### src/rtl/axis_pkg.sv
// ============================================================================
// Module : axis_pkg
// Desc   : Shared types and helpers for the AXIS packet generator.
// Rev    : 1.0  initial release
// ============================================================================
`default_nettype none

package axis_pkg;

    localparam int unsigned MAX_BPB = 128;

    typedef enum logic [1:0] {
        IDLE = 2'd0,
        SEND = 2'd1,
        GAP  = 2'd2
    } pkt_gen_state_t;

    // Remainder 0 means the final beat is full.
    function automatic logic [MAX_BPB-1:0] keep_mask(input int unsigned rem,
                                                     input int unsigned bpb);
        logic [MAX_BPB-1:0] m;
        for (int unsigned i = 0; i < MAX_BPB; i++) begin
            m[i] = (rem == 0) ? (i < bpb) : (i < rem);
        end
        return m;
    endfunction

    function automatic int unsigned beats(input int unsigned len,
                                          input int unsigned bpb);
        return (len + bpb - 1) / bpb;
    endfunction

endpackage

`default_nettype wire

### src/rtl/axis_pkt_gen_if.sv
// ============================================================================
// Module : axis_pkt_gen_if
// Desc   : AXI-Stream bus bundle with master/slave views.
// Rev    : 1.0  initial release
// ============================================================================
`default_nettype none

interface axis_pkt_gen_if #(
    parameter int DATA_WIDTH = 32,
    parameter int USER_WIDTH = 8,
    parameter int ID_WIDTH   = 4
) ();
    logic                    tvalid;
    logic                    tready;
    logic [DATA_WIDTH-1:0]   tdata;
    logic [USER_WIDTH-1:0]   tuser;
    logic [ID_WIDTH-1:0]     tid;
    logic [DATA_WIDTH/8-1:0] tkeep;
    logic                    tlast;

    modport master (
        output tvalid, tdata, tuser, tid, tkeep, tlast,
        input  tready
    );

    modport slave (
        input  tvalid, tdata, tuser, tid, tkeep, tlast,
        output tready
    );
endinterface

`default_nettype wire

### src/rtl/axis_pkt_gen_payload.sv
// ============================================================================
// Module : axis_pkt_gen_payload
// Desc   : Combinational incrementing-byte payload word for one beat.
// Rev    : 1.0  initial release
// ============================================================================
`default_nettype none

module axis_pkt_gen_payload #(
    parameter int DATA_WIDTH = 32,
    parameter int LEN_WIDTH  = 16
) (
    input  wire logic [7:0]            seed,
    input  wire logic [7:0]            pkt_lsb,
    input  wire logic [LEN_WIDTH-1:0]  beat,
    output logic      [DATA_WIDTH-1:0] data
);
    localparam int BPB = DATA_WIDTH / 8;

    logic [7:0] w_beat_off;
    logic [7:0] w_base;

    assign w_beat_off = 8'(32'(beat) * 32'(BPB));
    assign w_base     = seed + pkt_lsb + w_beat_off;

    genvar j;
    generate
        for (j = 0; j < BPB; j++) begin : g_byte
            assign data[8*j +: 8] = w_base + 8'(j);
        end
    endgenerate

endmodule

`default_nettype wire

### src/rtl/axis_pkt_gen.sv
// ============================================================================
// Module : axis_pkt_gen
// Desc   : AXI-Stream packet generator with incrementing-byte payload.
//          Optional statistics counters under `AXIS_PKT_GEN_STATS_EN.
// Rev    : 1.0  initial release
// ============================================================================
`default_nettype none

module axis_pkt_gen
    import axis_pkg::*;
#(
    parameter int DATA_WIDTH = 32,
    parameter int USER_WIDTH = 8,
    parameter int ID_WIDTH   = 4,
    parameter int LEN_WIDTH  = 16,
    parameter int GAP_WIDTH  = 8
) (
    input  wire logic                 CLK,
    input  wire logic                 RST,
    input  wire logic                 START,
    input  wire logic                 STOP,
    input  wire logic [LEN_WIDTH-1:0] CFG_LEN,
    input  wire logic [15:0]          CFG_COUNT,
    input  wire logic [GAP_WIDTH-1:0] CFG_GAP,
    input  wire logic [ID_WIDTH-1:0]  CFG_ID,
    input  wire logic [7:0]           CFG_SEED,
    output logic                      BUSY,
    output logic                      DONE,
    output logic [31:0]               STAT_PKTS,
    output logic [31:0]               STAT_BEATS,
    axis_pkt_gen_if.master            m_axis
);
    localparam int unsigned BPB = DATA_WIDTH / 8;

    pkt_gen_state_t state_q, state_d;

    logic [LEN_WIDTH-1:0]  nbeats_q, nbeats_d;
    logic [LEN_WIDTH-1:0]  beat_q, beat_d;
    logic [15:0]           count_q, count_d;
    logic [15:0]           pkt_q, pkt_d;
    logic [GAP_WIDTH-1:0]  gap_q, gap_d;
    logic [GAP_WIDTH-1:0]  gap_cnt_q, gap_cnt_d;
    logic [ID_WIDTH-1:0]   id_q, id_d;
    logic [7:0]            seed_q, seed_d;
    logic [BPB-1:0]        lkeep_q, lkeep_d;
    logic                  stop_pend_q, stop_pend_d;
    logic                  busy_q, busy_d;
    logic                  done_q, done_d;

    logic                  tvalid_q, tvalid_d;
    logic                  tlast_q, tlast_d;
    logic [DATA_WIDTH-1:0] tdata_q, tdata_d;
    logic [USER_WIDTH-1:0] tuser_q, tuser_d;
    logic [ID_WIDTH-1:0]   tid_q, tid_d;
    logic [BPB-1:0]        tkeep_q, tkeep_d;

    logic                  hs;
    logic                  start_acc;
    logic                  load;
    logic                  run_end;
    logic [15:0]           pkt_nxt;
    logic [LEN_WIDTH-1:0]  w_cfg_nbeats;
    logic [BPB-1:0]        w_cfg_lkeep;
    logic                  w_last_nxt;
    logic [BPB-1:0]        w_keep_nxt;
    logic [DATA_WIDTH-1:0] w_payload;
    logic [DATA_WIDTH-1:0] w_data_nxt;
    logic [USER_WIDTH-1:0] w_user_nxt;

    assign hs        = tvalid_q & m_axis.tready;
    assign start_acc = (state_q == IDLE) && START && (CFG_LEN != '0);
    assign pkt_nxt   = pkt_q + 16'd1;
    assign run_end   = ((count_q != 16'd0) && (pkt_nxt == count_q)) || stop_pend_q || STOP;

    assign w_cfg_nbeats = LEN_WIDTH'(beats(32'(CFG_LEN), BPB));
    assign w_cfg_lkeep  = BPB'(keep_mask(32'(CFG_LEN) % BPB, BPB));

    // Control path: decides whether a new beat is loaded onto the bus this edge.
    always_comb begin
        state_d     = state_q;
        nbeats_d    = nbeats_q;
        beat_d      = beat_q;
        count_d     = count_q;
        pkt_d       = pkt_q;
        gap_d       = gap_q;
        gap_cnt_d   = gap_cnt_q;
        id_d        = id_q;
        seed_d      = seed_q;
        lkeep_d     = lkeep_q;
        stop_pend_d = stop_pend_q;
        busy_d      = busy_q;
        done_d      = 1'b0;
        load        = 1'b0;

        case (state_q)
            IDLE: begin
                if (start_acc) begin
                    nbeats_d    = w_cfg_nbeats;
                    lkeep_d     = w_cfg_lkeep;
                    count_d     = CFG_COUNT;
                    gap_d       = CFG_GAP;
                    id_d        = CFG_ID;
                    seed_d      = CFG_SEED;
                    pkt_d       = 16'd0;
                    beat_d      = '0;
                    stop_pend_d = 1'b0;
                    busy_d      = 1'b1;
                    state_d     = SEND;
                    load        = 1'b1;
                end
            end
            SEND: begin
                if (STOP) begin
                    stop_pend_d = 1'b1;
                end
                if (hs) begin
                    if (!tlast_q) begin
                        beat_d = beat_q + LEN_WIDTH'(1);
                        load   = 1'b1;
                    end else begin
                        pkt_d  = pkt_nxt;
                        beat_d = '0;
                        if (run_end) begin
                            state_d = IDLE;
                            busy_d  = 1'b0;
                            done_d  = 1'b1;
                        end else if (gap_q != '0) begin
                            state_d   = GAP;
                            gap_cnt_d = gap_q;
                        end else begin
                            load = 1'b1;
                        end
                    end
                end
            end
            GAP: begin
                if (stop_pend_q || STOP) begin
                    state_d = IDLE;
                    busy_d  = 1'b0;
                    done_d  = 1'b1;
                end else if (gap_cnt_q == GAP_WIDTH'(1)) begin
                    state_d = SEND;
                    load    = 1'b1;
                end else begin
                    gap_cnt_d = gap_cnt_q - GAP_WIDTH'(1);
                end
            end
            default: begin
                state_d = IDLE;
                busy_d  = 1'b0;
            end
        endcase
    end

    // The beat being loaded is described entirely by the next-state registers.
    axis_pkt_gen_payload #(
        .DATA_WIDTH (DATA_WIDTH),
        .LEN_WIDTH  (LEN_WIDTH)
    ) u_payload (
        .seed    (seed_d),
        .pkt_lsb (pkt_d[7:0]),
        .beat    (beat_d),
        .data    (w_payload)
    );

    assign w_last_nxt = (beat_d == nbeats_d - LEN_WIDTH'(1));
    assign w_keep_nxt = w_last_nxt ? lkeep_d : {BPB{1'b1}};

    genvar j;
    generate
        for (j = 0; j < int'(BPB); j++) begin : g_mask
            assign w_data_nxt[8*j +: 8] = w_payload[8*j +: 8] & {8{w_keep_nxt[j]}};
        end
        if (USER_WIDTH <= 16) begin : g_user_narrow
            assign w_user_nxt = pkt_d[USER_WIDTH-1:0];
        end else begin : g_user_wide
            assign w_user_nxt = {{(USER_WIDTH-16){1'b0}}, pkt_d};
        end
    endgenerate

    always_comb begin
        tvalid_d = tvalid_q;
        tlast_d  = tlast_q;
        tdata_d  = tdata_q;
        tuser_d  = tuser_q;
        tid_d    = tid_q;
        tkeep_d  = tkeep_q;
        if (hs) begin
            tvalid_d = 1'b0;
            tlast_d  = 1'b0;
        end
        if (load) begin
            tvalid_d = 1'b1;
            tlast_d  = w_last_nxt;
            tdata_d  = w_data_nxt;
            tuser_d  = w_user_nxt;
            tid_d    = id_d;
            tkeep_d  = w_keep_nxt;
        end
    end

    always_ff @(posedge CLK) begin
        if (RST) begin
            state_q     <= IDLE;
            nbeats_q    <= '0;
            beat_q      <= '0;
            count_q     <= '0;
            pkt_q       <= '0;
            gap_q       <= '0;
            gap_cnt_q   <= '0;
            id_q        <= '0;
            seed_q      <= '0;
            lkeep_q     <= '0;
            stop_pend_q <= 1'b0;
            busy_q      <= 1'b0;
            done_q      <= 1'b0;
            tvalid_q    <= 1'b0;
            tlast_q     <= 1'b0;
            tdata_q     <= '0;
            tuser_q     <= '0;
            tid_q       <= '0;
            tkeep_q     <= '0;
        end else begin
            state_q     <= state_d;
            nbeats_q    <= nbeats_d;
            beat_q      <= beat_d;
            count_q     <= count_d;
            pkt_q       <= pkt_d;
            gap_q       <= gap_d;
            gap_cnt_q   <= gap_cnt_d;
            id_q        <= id_d;
            seed_q      <= seed_d;
            lkeep_q     <= lkeep_d;
            stop_pend_q <= stop_pend_d;
            busy_q      <= busy_d;
            done_q      <= done_d;
            tvalid_q    <= tvalid_d;
            tlast_q     <= tlast_d;
            tdata_q     <= tdata_d;
            tuser_q     <= tuser_d;
            tid_q       <= tid_d;
            tkeep_q     <= tkeep_d;
        end
    end

`ifdef AXIS_PKT_GEN_STATS_EN
    logic [31:0] stat_pkts_q, stat_pkts_d;
    logic [31:0] stat_beats_q, stat_beats_d;

    always_comb begin
        stat_pkts_d  = stat_pkts_q;
        stat_beats_d = stat_beats_q;
        if (start_acc) begin
            stat_pkts_d  = 32'd0;
            stat_beats_d = 32'd0;
        end else if (hs) begin
            if (stat_beats_q != 32'hFFFF_FFFF) begin
                stat_beats_d = stat_beats_q + 32'd1;
            end
            if (tlast_q && (stat_pkts_q != 32'hFFFF_FFFF)) begin
                stat_pkts_d = stat_pkts_q + 32'd1;
            end
        end
    end

    always_ff @(posedge CLK) begin
        if (RST) begin
            stat_pkts_q  <= 32'd0;
            stat_beats_q <= 32'd0;
        end else begin
            stat_pkts_q  <= stat_pkts_d;
            stat_beats_q <= stat_beats_d;
        end
    end

    assign STAT_PKTS  = stat_pkts_q;
    assign STAT_BEATS = stat_beats_q;
`else
    assign STAT_PKTS  = 32'd0;
    assign STAT_BEATS = 32'd0;
`endif

    assign BUSY          = busy_q;
    assign DONE          = done_q;
    assign m_axis.tvalid = tvalid_q;
    assign m_axis.tlast  = tlast_q;
    assign m_axis.tdata  = tdata_q;
    assign m_axis.tuser  = tuser_q;
    assign m_axis.tid    = tid_q;
    assign m_axis.tkeep  = tkeep_q;

endmodule

`default_nettype wire

### src/flat_wrapper.sv
// flat-port wrapper written by rule: the top's interface ports become plain ports
module axis_pkt_gen_flat import axis_pkg::*;
#(
    parameter int DATA_WIDTH = 32,
    parameter int USER_WIDTH = 8,
    parameter int ID_WIDTH   = 4,
    parameter int LEN_WIDTH  = 16,
    parameter int GAP_WIDTH  = 8
)
  (CLK, RST, START, STOP, CFG_LEN, CFG_COUNT, CFG_GAP, CFG_ID, CFG_SEED, BUSY, DONE, STAT_PKTS, STAT_BEATS, m_axis_tvalid, m_axis_tdata, m_axis_tuser, m_axis_tid, m_axis_tkeep, m_axis_tlast, m_axis_tready);
  axis_pkt_gen_if #(.DATA_WIDTH(DATA_WIDTH), .USER_WIDTH(USER_WIDTH), .ID_WIDTH(ID_WIDTH)) m_axis_i ();
  input  wire logic CLK;
  input  wire logic RST;
  input  wire logic START;
  input  wire logic STOP;
  input  wire logic [LEN_WIDTH-1:0] CFG_LEN;
  input  wire logic [15:0] CFG_COUNT;
  input  wire logic [GAP_WIDTH-1:0] CFG_GAP;
  input  wire logic [ID_WIDTH-1:0] CFG_ID;
  input  wire logic [7:0] CFG_SEED;
  output logic BUSY;
  output logic DONE;
  output logic [31:0] STAT_PKTS;
  output logic [31:0] STAT_BEATS;
  output wire logic [$bits(m_axis_i.tvalid)-1:0] m_axis_tvalid;
  output wire logic [$bits(m_axis_i.tdata)-1:0] m_axis_tdata;
  output wire logic [$bits(m_axis_i.tuser)-1:0] m_axis_tuser;
  output wire logic [$bits(m_axis_i.tid)-1:0] m_axis_tid;
  output wire logic [$bits(m_axis_i.tkeep)-1:0] m_axis_tkeep;
  output wire logic [$bits(m_axis_i.tlast)-1:0] m_axis_tlast;
  input wire logic [$bits(m_axis_i.tready)-1:0] m_axis_tready;
  assign m_axis_tvalid = m_axis_i.tvalid;
  assign m_axis_tdata = m_axis_i.tdata;
  assign m_axis_tuser = m_axis_i.tuser;
  assign m_axis_tid = m_axis_i.tid;
  assign m_axis_tkeep = m_axis_i.tkeep;
  assign m_axis_tlast = m_axis_i.tlast;
  assign m_axis_i.tready = m_axis_tready;
  axis_pkt_gen #(.DATA_WIDTH(DATA_WIDTH), .USER_WIDTH(USER_WIDTH), .ID_WIDTH(ID_WIDTH), .LEN_WIDTH(LEN_WIDTH), .GAP_WIDTH(GAP_WIDTH)) u_core (.CLK(CLK), .RST(RST), .START(START), .STOP(STOP), .CFG_LEN(CFG_LEN), .CFG_COUNT(CFG_COUNT), .CFG_GAP(CFG_GAP), .CFG_ID(CFG_ID), .CFG_SEED(CFG_SEED), .BUSY(BUSY), .DONE(DONE), .STAT_PKTS(STAT_PKTS), .STAT_BEATS(STAT_BEATS), .m_axis(m_axis_i));
endmodule
### config.mk
export PLATFORM = asap7
export DESIGN_NAME = axis_pkt_gen_flat
export DESIGN_NICKNAME = d
export VERILOG_FILES = /design/src/rtl/axis_pkg.sv /design/src/rtl/axis_pkt_gen_if.sv /design/src/rtl/axis_pkt_gen_payload.sv /design/src/rtl/axis_pkt_gen.sv /design/src/flat_wrapper.sv
export SDC_FILE = /design/constraint.sdc
export NUM_CORES = 1
export LEC_CHECK = 0
export BUFFER_PORTS_ARGS = -buffer_cell BUFx4_ASAP7_75t_R
export CORE_MARGIN = 1
export CORE_UTILIZATION = 50
export CORNER = TC
export DETAILED_ROUTE_END_ITERATION = 8
export PLACE_DENSITY = 0.73
export SLEW_MARGIN = 20
export SYNTH_ARGS = -nofsm -noshare
export SYNTH_HDL_FRONTEND = slang
export SYNTH_SLANG_ARGS = --single-unit
### constraint.sdc
# times in ps, capacitances in fF
create_clock -name CLK -period 2920 [get_ports CLK]
set_input_delay 876 -clock CLK [delete_from_list [all_inputs] [get_ports CLK]]
set_output_delay 876 -clock CLK [all_outputs]
set_load 1 [all_outputs]
==> results.json, run 1 <==
{
  "cellLeakagePower_nw": 142,
  "rr_worst_depth": 19,
  "hp-class": "register to register",
  "drt_first_pass_iters": 4,
  "hold_path.startpoint": "u_core.id_q[3]",
  "dieArea_um2": 368,
  "power.density_nw_per_um2": 1390,
  "grt_pass1_vias": 9767,
  "mostFrequentLayoutCells": "DFFHQNx1, INVx1, BUFx4, NAND2x1, AO21x1",
  "wl_um": 3050,
  "drt_iter0_markers": 238,
  "slew_headroom_pct": 19.6,
  "synth_cell_types": 42,
  "crit_type": "primary input to register",
  "crit_path_start_kind": "primary input",
  "cts_resized": 0,
  "routedWlPerCell_um": 2.15,
  "avgViaCountPerCell": 7.57,
  "insertedDiodeCount": 0,
  "async_flop_share_pct": 0,
  "io_pins": 173,
  "cts_tree": "done",
  "cts_buffer_depth": 2,
  "synth_warnings": 1,
  "synth_flop_cell": "DFFHQNx1",
  "numPortBuffers": 108,
  "clock_skew_ps": 7.94,
  "clkTransAtPathRegs_ps": 17,
  "yosysTopAreaCell": "DFFHQNx1",
  "layout_commonest_cell": "DFFHQNx1",
  "intPower_w": 0.000153,
  "layout_setup_ws_ps": 1318,
  "r2r_setup_slack_ps": 2075,
  "cts_inserted_buffers": 17,
  "clockPowerShare_pct": 29.6,
  "r2r_start": "u_core.state_q[0]",
  "worstHoldEndpoint": "u_core.id_q[3]",
  "syn_area_um2": 148,
  "path_max_fanout": 51,
  "fin_crit_ps": 1602,
  "swShare_pct": 31.5,
  "whs_path_depth": 2,
  "seqPwrFrac_pct": 34.8,
  "rows": 63,
  "dp_hpwl_um": 2200,
  "reg2reg_to": "u_core.m_axis.tdata[15]",
  "synth-seq-cells": 151,
  "maxCapViolCount": 0,
  "hold_ws_ps": 66.3,
  "layout-drive-gt1-share_pct": 35.8,
  "cts_setup_buffers": 0,
  "final-setup-viol-count": 0,
  "overflow": 0,
  "critPathCaptureType": "register",
  "die-width_um": 19.2,
  "grt_pass1_wl_um": 4800,
  "track_usage_pct": 9.99,
  "peakVddDrop_uv": 475,
  "area_delta_synth_final_pct": 9.28,
  "cts_sinks": 151,
  "vias": 10700,
  "cts_hold_buf": 0,
  "drc": 0,
  "preCtsSetupSlack_ps": 1226,
  "tns_ps": 0,
  "antenna_left": 0,
  "power.switching_w": 0.0000705,
  "root_buffer": "BUFx4",
  "syn_avg_cell_area_um2": 0.120,
  "core_area_um2": 291,
  "synth.area.top_cells": "DFFHQNx1, XNOR2x2, BUFx2",
  "arrival_ps": 1674,
  "yosysTopAreaCellShare_pct": 29.8,
  "gp_congestion": 0.559,
  "synth_cells": 1226,
  "nets": 1344,
  "finalMaxSlewViolations": 0,
  "finalCritPeriodShare_pct": 54.9,
  "grt_max_degree": 101,
  "start_util_pct": 50.7,
  "clock_latency_ps": 88,
  "combPwrFrac_pct": 35.6,
  "hold_viol": 0,
  "fill_cells": 1537,
  "max_slew.worst_pin.slew_ps": 257,
  "status": "finished clean",
  "placed_cell_area_um2": 155,
  "seq_area_frac_synth_pct": 29.8,
  "finalInstanceArea_um2": 161,
  "cts_max_level": 4,
  "rsz0062_at_grt": "false",
  "timing.fmax_mhz": 624,
  "worstPathRequired_ps": 2992,
  "fp.dieH_um": 19.2
}
[metal layers]
layer | vias to the layer above | part of all wire [%] | global-route usage (%) | wire, µm
M1 | 4142 | - | - | -
M2 | 5833 | 40 | 23.8 | 1230
M3 | 636 | 47 | 19.5 | 1430
M4 | 122 | 9.0 | 2.75 | 275
M5 | 0 | 3.8 | 2.84 | 115
M6 | 0 | 0 | 0 | 0
M7 | - | 0 | 0 | 0
[cells in the mapped netlist (7+ instances only)]
cell type and count:
AND2x2 54, AND3x1 49, AND4x1 22, AND5x1 10, AO21x1 83, AO22x1 7
AOI21x1 29, BUFx2 134, DFFHQNx1 151, FAx1 8, INVx1 122, NAND2x1 84
NOR2x1 73, OA211x2 66, OA21x2 71, OAI21x1 22, OR2x2 21, OR3x1 42
OR4x1 28, OR5x1 10, XNOR2x2 61, XOR2x2 22
[per-stage QoR]
step	util [%]	power (W)	std cells
after global placement	53.2	0.000159	1386
final	55.4	0.000224	1418
after CTS	55.4	0.000224	1418
after floorplan	-	0.000147	1289
after detailed placement	53.2	0.000159	1386
after global routing	55.4	0.000229	1418
[registers in the layout (all words and copies together), names as in the netlist]
register,cells
u_core.gap_cnt_q,8
u_core.m_axis.tuser,8
u_core.pkt_q,16
u_core.m_axis.tid,4
u_core.gap_q,8
u_core.m_axis.tvalid,1
u_core.DONE,1
u_core.count_q,16
u_core.lkeep_q,4
u_core.BUSY,1
u_core.nbeats_q,16
u_core.id_q,4
u_core.beat_q,16
u_core.m_axis.tkeep,4
u_core.seed_q,8
u_core.stop_pend_q,1
u_core.m_axis.tdata,32
u_core.m_axis.tlast,1
u_core.state_q,2
[power by group through the flow]
stage / clock network [W] / logic, W / registers [W]
2_1_floorplan: 0 / 0.0000684 / 0.0000789
3_3_place_gp: 0 / 0.0000789 / 0.0000799
3_5_place_dp: 0 / 0.0000792 / 0.0000799
4_1_cts: 0.0000661 / 0.0000796 / 0.0000778
5_1_grt: 0.0000678 / 0.0000833 / 0.0000781
6_report: 0.0000661 / 0.0000797 / 0.0000777
[worst max-delay path by stage]
stage                     startpoint                 endpoint  slack (ps)  cells past startpoint
after floorplan           CFG_LEN[1]  u_core.m_axis.tdata[15]        1287                     24
after global placement    CFG_LEN[1]  u_core.m_axis.tdata[15]        1237                     22
after detailed placement  CFG_LEN[0]  u_core.m_axis.tdata[31]        1226                     19
after CTS                 CFG_LEN[0]  u_core.m_axis.tdata[15]        1310                     19
after global routing      CFG_LEN[0]  u_core.m_axis.tdata[15]        1285                     19
final                     CFG_LEN[1]  u_core.m_axis.tdata[15]        1318                     19
[kinds of logic after synthesis]
group	after synthesis	synth area share, %
flip-flops	151	29.8
XOR/XNOR	84	9.14
other	1	0.0296
buffers and inverters	265	10.9
AND/OR/NAND/NOR	403	25.3
AO/OA/AOI/OAI	310	23.4
adder cells (fa/ha/maj)	12	1.46
[layout make-up]
class	instances	area, µm²	area share, %
multi-input combinational	809	87.4	54.2
sequential	151	44.0	27.3
timing repair buffer	114	11.5	7.16
inverter	122	5.35	3.32
clock buffer	25	5.29	3.28
tap	126	3.67	2.28
tie	64	2.80	1.74
clock inverter	7	1.17	0.723
[critical path, stage by stage]
cell	delay (ps)
BUFx4	28
OR4x1	49
OR4x1	41
BUFx3	42
NAND2x1	33
BUFx3	71
NOR2x1	25
AO21x1	35
FAx1	66
AND2x2	36
FAx1	28
INVx1	20
FAx1	101
OR3x1	60
OR2x2	35
NOR3x1	22
XNOR2x2	40
OA211x2	30
OA21x2	20
No activity file was read; power rests on OpenSTA's default activity.
==> run 2: changes to the inputs <==
- clock period: 2920 -> 1530 ps (I/O delays scaled with it)
==> run 2 against run 1 <==
Compared with the run above: utilization about the same; hold slack worse by 0.51 ps; wire length up 0.29%; via count about the same; sequential share of layout area about the same; count of clock-buffer cells in the layout down 6; largest cell class unchanged; critical path depth up 2; final area about the same; combinational power up 92%; clock power up 79%; flip-flop and latch count unchanged; cell count up 0.14%.
==> results.json, run 2 (synthesized netlist as in run 1, its figures left out) <==
{
  "crit_path_start_kind": "primary input",
  "cts_tree": "done",
  "m3_usage_pct": 19.4,
  "avgViaCountPerCell": 7.56,
  "cellLeakagePower_nw": 142,
  "antenna_left": 0,
  "r2r_setup_slack_ps": 690,
  "hp-class": "register to register",
  "track_usage_pct": 10.0,
  "finalMaxSlewViolations": 0,
  "grtUsagem4_pct": 2.78,
  "tns_ps": 0,
  "worstPathRequired_ps": 1596,
  "layout-drive-gt1-share_pct": 35.9,
  "reg2reg_to": "u_core.m_axis.tdata[31]",
  "io_pins": 173,
  "dp_hpwl_um": 2200,
  "dieArea_um2": 368,
  "clock_skew_ps": 7.13,
  "finalCritPeriodShare_pct": 77.2,
  "nets": 1346,
  "drt_iter0_markers": 295,
  "cts_resized": 0,
  "peakVddDrop_uv": 819,
  "insertedDiodeCount": 0,
  "grt_pass1_vias": 9611,
  "overflow": 0,
  "slew_headroom_pct": 17.1,
  "rows": 63,
  "cts_setup_buffers": 0,
  "routedWlPerCell_um": 2.16,
  "power.density_nw_per_um2": 2600,
  "largest_register_ff_count": 32,
  "cts_sinks": 151,
  "mostFrequentLayoutCells": "DFFHQNx1, INVx1, BUFx4, NAND2x1, AO21x1",
  "grt_max_degree": 101,
  "fp.dieH_um": 19.2,
  "area_delta_synth_final_pct": 9.28,
  "clock_latency_ps": 88,
  "gr-max-usage-layer": "M2",
  "rr_worst_depth": 19,
  "start_util_pct": 50.7,
  "critPathCaptureType": "register",
  "cts_max_level": 4,
  "rsz0062_at_grt": "false",
  "path_max_fanout": 28,
  "crit_type": "primary input to register",
  "cts_inserted_buffers": 17,
  "maxCapViolCount": 0,
  "hold_viol": 0,
  "drt_first_pass_iters": 4,
  "clkTransAtPathRegs_ps": 20,
  "max_slew.worst_pin.slew_ps": 265,
  "wl_um": 3060,
  "r2r_start": "u_core.state_q[0]",
  "cts_buffer_depth": 2,
  "drc": 0,
  "root_buffer": "BUFx4",
  "arrival_ps": 1247,
  "die-width_um": 19.2,
  "post-route-util_pct": 55.4,
  "fin_crit_ps": 1181,
  "layout_commonest_cell": "DFFHQNx1",
  "use_m2_pct": 24.1,
  "grt_pass1_wl_um": 4780,
  "timing.fmax_mhz": 847,
  "final-setup-viol-count": 0,
  "numPortBuffers": 108,
  "whs_path_depth": 2,
  "core_area_um2": 291,
  "worstHoldEndpoint": "u_core.m_axis.tdata[22]",
  "status": "finished clean",
  "hold_path.startpoint": "u_core.m_axis.tdata[22]",
  "gp_congestion": 0.564,
  "cts_hold_buf": 0,
  "vias": 10700
}
[run 2: cell types whose count changed in the layout (fill, tap and decap cells not counted), sizes merged]
| cell | before | now |
|---|---|---|
| CKINVDC | 2 | 3 |
| BUF | 139 | 135 |
| INV | 127 | 132 |
[run 2: metrics by stage]
stage / std cells / setup WS (ps) / hold slack, ps / power, W / area, µm²
global route: 1420 / 325 / 67.7 / 0.000431 / 161
CTS: 1418 / 356 / 66.2 / 0.000419 / 161
finish: 1420 / 349 / 65.8 / 0.000419 / 161
detailed placement: 1386 / 270 / 66.0 / 0.000304 / 155
floorplan: 1289 / 314 / 64.0 / 0.000281 / 150
global placement: 1386 / 279 / 65.8 / 0.000303 / 155
[run 2: cell type report]
type / instances / area, µm²
fillers: 1485 / 130
multi-input cells: 809 / 87.4
flip-flops and latches: 151 / 44.0
repair buffers: 116 / 11.8
inverters: 122 / 5.35
clock buffers: 19 / 4.24
well taps: 126 / 3.67
tie cells: 64 / 2.80
clock inverters: 13 / 1.94
[run 2: power breakdown]
group	switching [W]	leakage [nW]	total (W)	internal, W
Combinational	0.0000747	100	0.000153	0.0000780
Sequential	0.00000879	33.7	0.000148	0.000139
Clock	0.0000543	8.06	0.000118	0.0000638
Total	0.000138	142	0.000419	0.000281
[run 2: per-layer routing]
layer / wire length, µm / vias up
M1: - / 4147
M2: 1210 / 5819
M3: 1450 / 648
M4: 295 / 114
M5: 105 / 2
M6: 0 / 2
M7: 0 / -
[run 2: worst max-delay path by stage]
stage,to,startpoint,slack (ps),cells past startpoint
final,u_core.m_axis.tdata[31],CFG_LEN[1],349,21
after detailed placement,u_core.m_axis.tdata[31],CFG_LEN[1],270,21
after global routing,u_core.m_axis.tdata[15],CFG_LEN[1],325,18
after CTS,u_core.m_axis.tdata[31],CFG_LEN[1],356,21
after floorplan,u_core.m_axis.tdata[15],CFG_LEN[1],314,24
after global placement,u_core.m_axis.tdata[31],CFG_LEN[1],279,21
[run 2: worst max-delay path, stage by stage]
cell and delay [ps]:
BUFx4 28, OR4x1 50, OR4x1 41, BUFx3 43, AO21x1 41, AND3x1 62, OA21x2 53, FAx1 66
AND2x2 37, FAx1 27, INVx1 20, FAx1 36, MAJx2 34, MAJx2 24, XOR2x2 24, XNOR2x2 35
XNOR2x2 29, XNOR2x2 43, XOR2x2 37, AO32x1 25, AO21x1 18
==> run 3: changes to the inputs <==
- PLACE_DENSITY: 0.73 -> 0.76
- clock period: 1530 -> 1080 ps (I/O delays scaled with it)
==> run 3 against run 2 <==
Compared with the run above: combinational power grew 42%; count of clock-buffer cells in the layout grew 1; critical path type unchanged; setup slack worse by 260 ps; final area about the same; non-clock buffer count grew 6; clock skew fell by 0.21 ps; critical path depth down 1.
==> results.json, run 3 (synthesized netlist as in run 1, its figures left out) <==
{
  "status": "finished clean",
  "peakVddDrop_uv": 1240,
  "slew_headroom_pct": 31.3,
  "cts_tree": "done",
  "core_area_um2": 291,
  "critPathCaptureType": "register",
  "track_usage_pct": 10.2,
  "wl_m3_um": 1480,
  "crit_start": "CFG_LEN[0]",
  "cts_setup_buffers": 0,
  "r2r_start": "u_core.state_q[0]",
  "start_util_pct": 50.7,
  "hold_ws_ps": 65.4,
  "largest_register_ff_count": 32,
  "maxCapViolCount": 0,
  "crit_type": "primary input to register",
  "arrival_ps": 1056,
  "tns_ps": 0,
  "fin_crit_ps": 990,
  "finalCritPeriodShare_pct": 91.7,
  "whs_path_depth": 2,
  "layout-drive-gt1-share_pct": 36.1,
  "clock_latency_ps": 87,
  "total_power_w": 0.000587,
  "final-setup-viol-count": 0,
  "drc": 0,
  "max_slew.worst_pin.slew_ps": 220,
  "r2r_setup_slack_ps": 303,
  "cts_hold_buf": 0,
  "layout_commonest_cell": "DFFHQNx1",
  "nets": 1352,
  "cts_sinks": 151,
  "wl_m4_um": 284,
  "wl_m2_um": 1240,
  "root_buffer": "BUFx4",
  "area_delta_synth_final_pct": 9.25,
  "multiInputGateArea_um2": 87.4,
  "hold_viol": 0,
  "overflow": 0,
  "mostFrequentLayoutCells": "DFFHQNx1, INVx1, BUFx4, NAND2x1, AO21x1",
  "grt_pass1_vias": 9850,
  "routedWlPerCell_um": 2.18,
  "reg2reg_to": "u_core.m_axis.tdata[15]",
  "fp.dieH_um": 19.2,
  "wl_um": 3110,
  "dieArea_um2": 368,
  "layout_setup_ws_ps": 90.1,
  "numPortBuffers": 108,
  "cts_inserted_buffers": 17,
  "cts_resized": 0,
  "cts_max_level": 4,
  "rows": 63,
  "finalMaxSlewViolations": 0,
  "grt_pass1_wl_um": 4880,
  "power.density_nw_per_um2": 3640,
  "hold_path.startpoint": "u_core.m_axis.tdata[22]",
  "antenna_left": 0,
  "cellLeakagePower_nw": 142,
  "dp_hpwl_um": 2280,
  "clock_skew_ps": 6.93,
  "cts_buffer_depth": 2,
  "clkTransAtPathRegs_ps": 18,
  "fill_cells": 1562,
  "grt_max_degree": 65,
  "rsz0062_at_grt": "false",
  "vias": 10800,
  "die-width_um": 19.2,
  "path_max_fanout": 10,
  "hp-class": "register to register",
  "regArea_um2": 44.0,
  "insertedDiodeCount": 0,
  "io_pins": 173,
  "timing.fmax_mhz": 1010,
  "rr_worst_depth": 19,
  "avgViaCountPerCell": 7.55,
  "preCtsSetupSlack_ps": 8.34,
  "gp_congestion": 0.581,
  "crit_path_start_kind": "primary input",
  "worstHoldEndpoint": "u_core.m_axis.tdata[22]",
  "drt_first_pass_iters": 4,
  "worstPathRequired_ps": 1146,
  "drt_iter0_markers": 287
}
-- run 3: through the flow --
| stage | instance area (µm²) | utilization, % | std cells |
|---|---|---|---|
| 3_3_place_gp | 156 | 53.4 | 1394 |
| 2_1_floorplan | 150 | - | 1289 |
| 4_1_cts | 161 | 55.4 | 1425 |
| 3_5_place_dp | 156 | 53.4 | 1394 |
| 5_1_grt | 161 | 55.4 | 1425 |
| 6_report | 161 | 55.4 | 1425 |
-- run 3: how the worst max path moves through the flow --
stage / endpoint / slack [ps] / depth (start not counted)
after detailed placement: u_core.m_axis.tdata[31] / 8 / 20
after CTS: u_core.m_axis.tdata[31] / 94 / 20
after global placement: u_core.m_axis.tdata[15] / 21 / 20
after floorplan: u_core.m_axis.tdata[15] / 3 / 23
final: u_core.m_axis.tdata[15] / 90 / 20
after global routing: u_core.m_axis.tdata[31] / 72 / 20
-- run 3: layout make-up --
type | count | share of cell area, %
clock buffer | 20 | 2.61
timing repair buffer | 122 | 7.63
inverter | 122 | 3.32
sequential | 151 | 27.3
tie | 64 | 1.74
multi-input combinational | 809 | 54.2
clock inverter | 11 | 0.904
tap | 126 | 2.28
-- run 3: critical path: stages --
cell and delay, ps:
BUFx4 27, OR4x1 50, OR4x1 72, NAND2x1 68
NOR2x1 22, AO21x1 35, FAx1 68, AND2x2 36
FAx1 28, INVx1 20, FAx1 35, MAJx2 33
MAJx2 25, XOR2x2 24, XNOR2x2 35, XNOR2x2 29
XNOR2x2 42, XNOR2x2 31, OA211x2 24, OA21x2 22
-- run 3: per-layer routing --
metal | part of all wire [%] | up-vias | track usage (%)
M6 | 0 | 2 | 0
M4 | 9.1 | 115 | 2.62
M3 | 48 | 625 | 20.1
M2 | 40 | 5855 | 24.3
M1 | - | 4157 | -
M7 | 0 | - | 0
M5 | 3.5 | 2 | 2.65
-- run 3: power breakdown --
group          switching (W)  internal, W  total, W  leakage (nW)
Combinational       0.000106     0.000111  0.000217           101
Clock              0.0000725    0.0000872  0.000160          7.60
Sequential         0.0000126     0.000198  0.000210          33.7
Total               0.000191     0.000396  0.000587           142
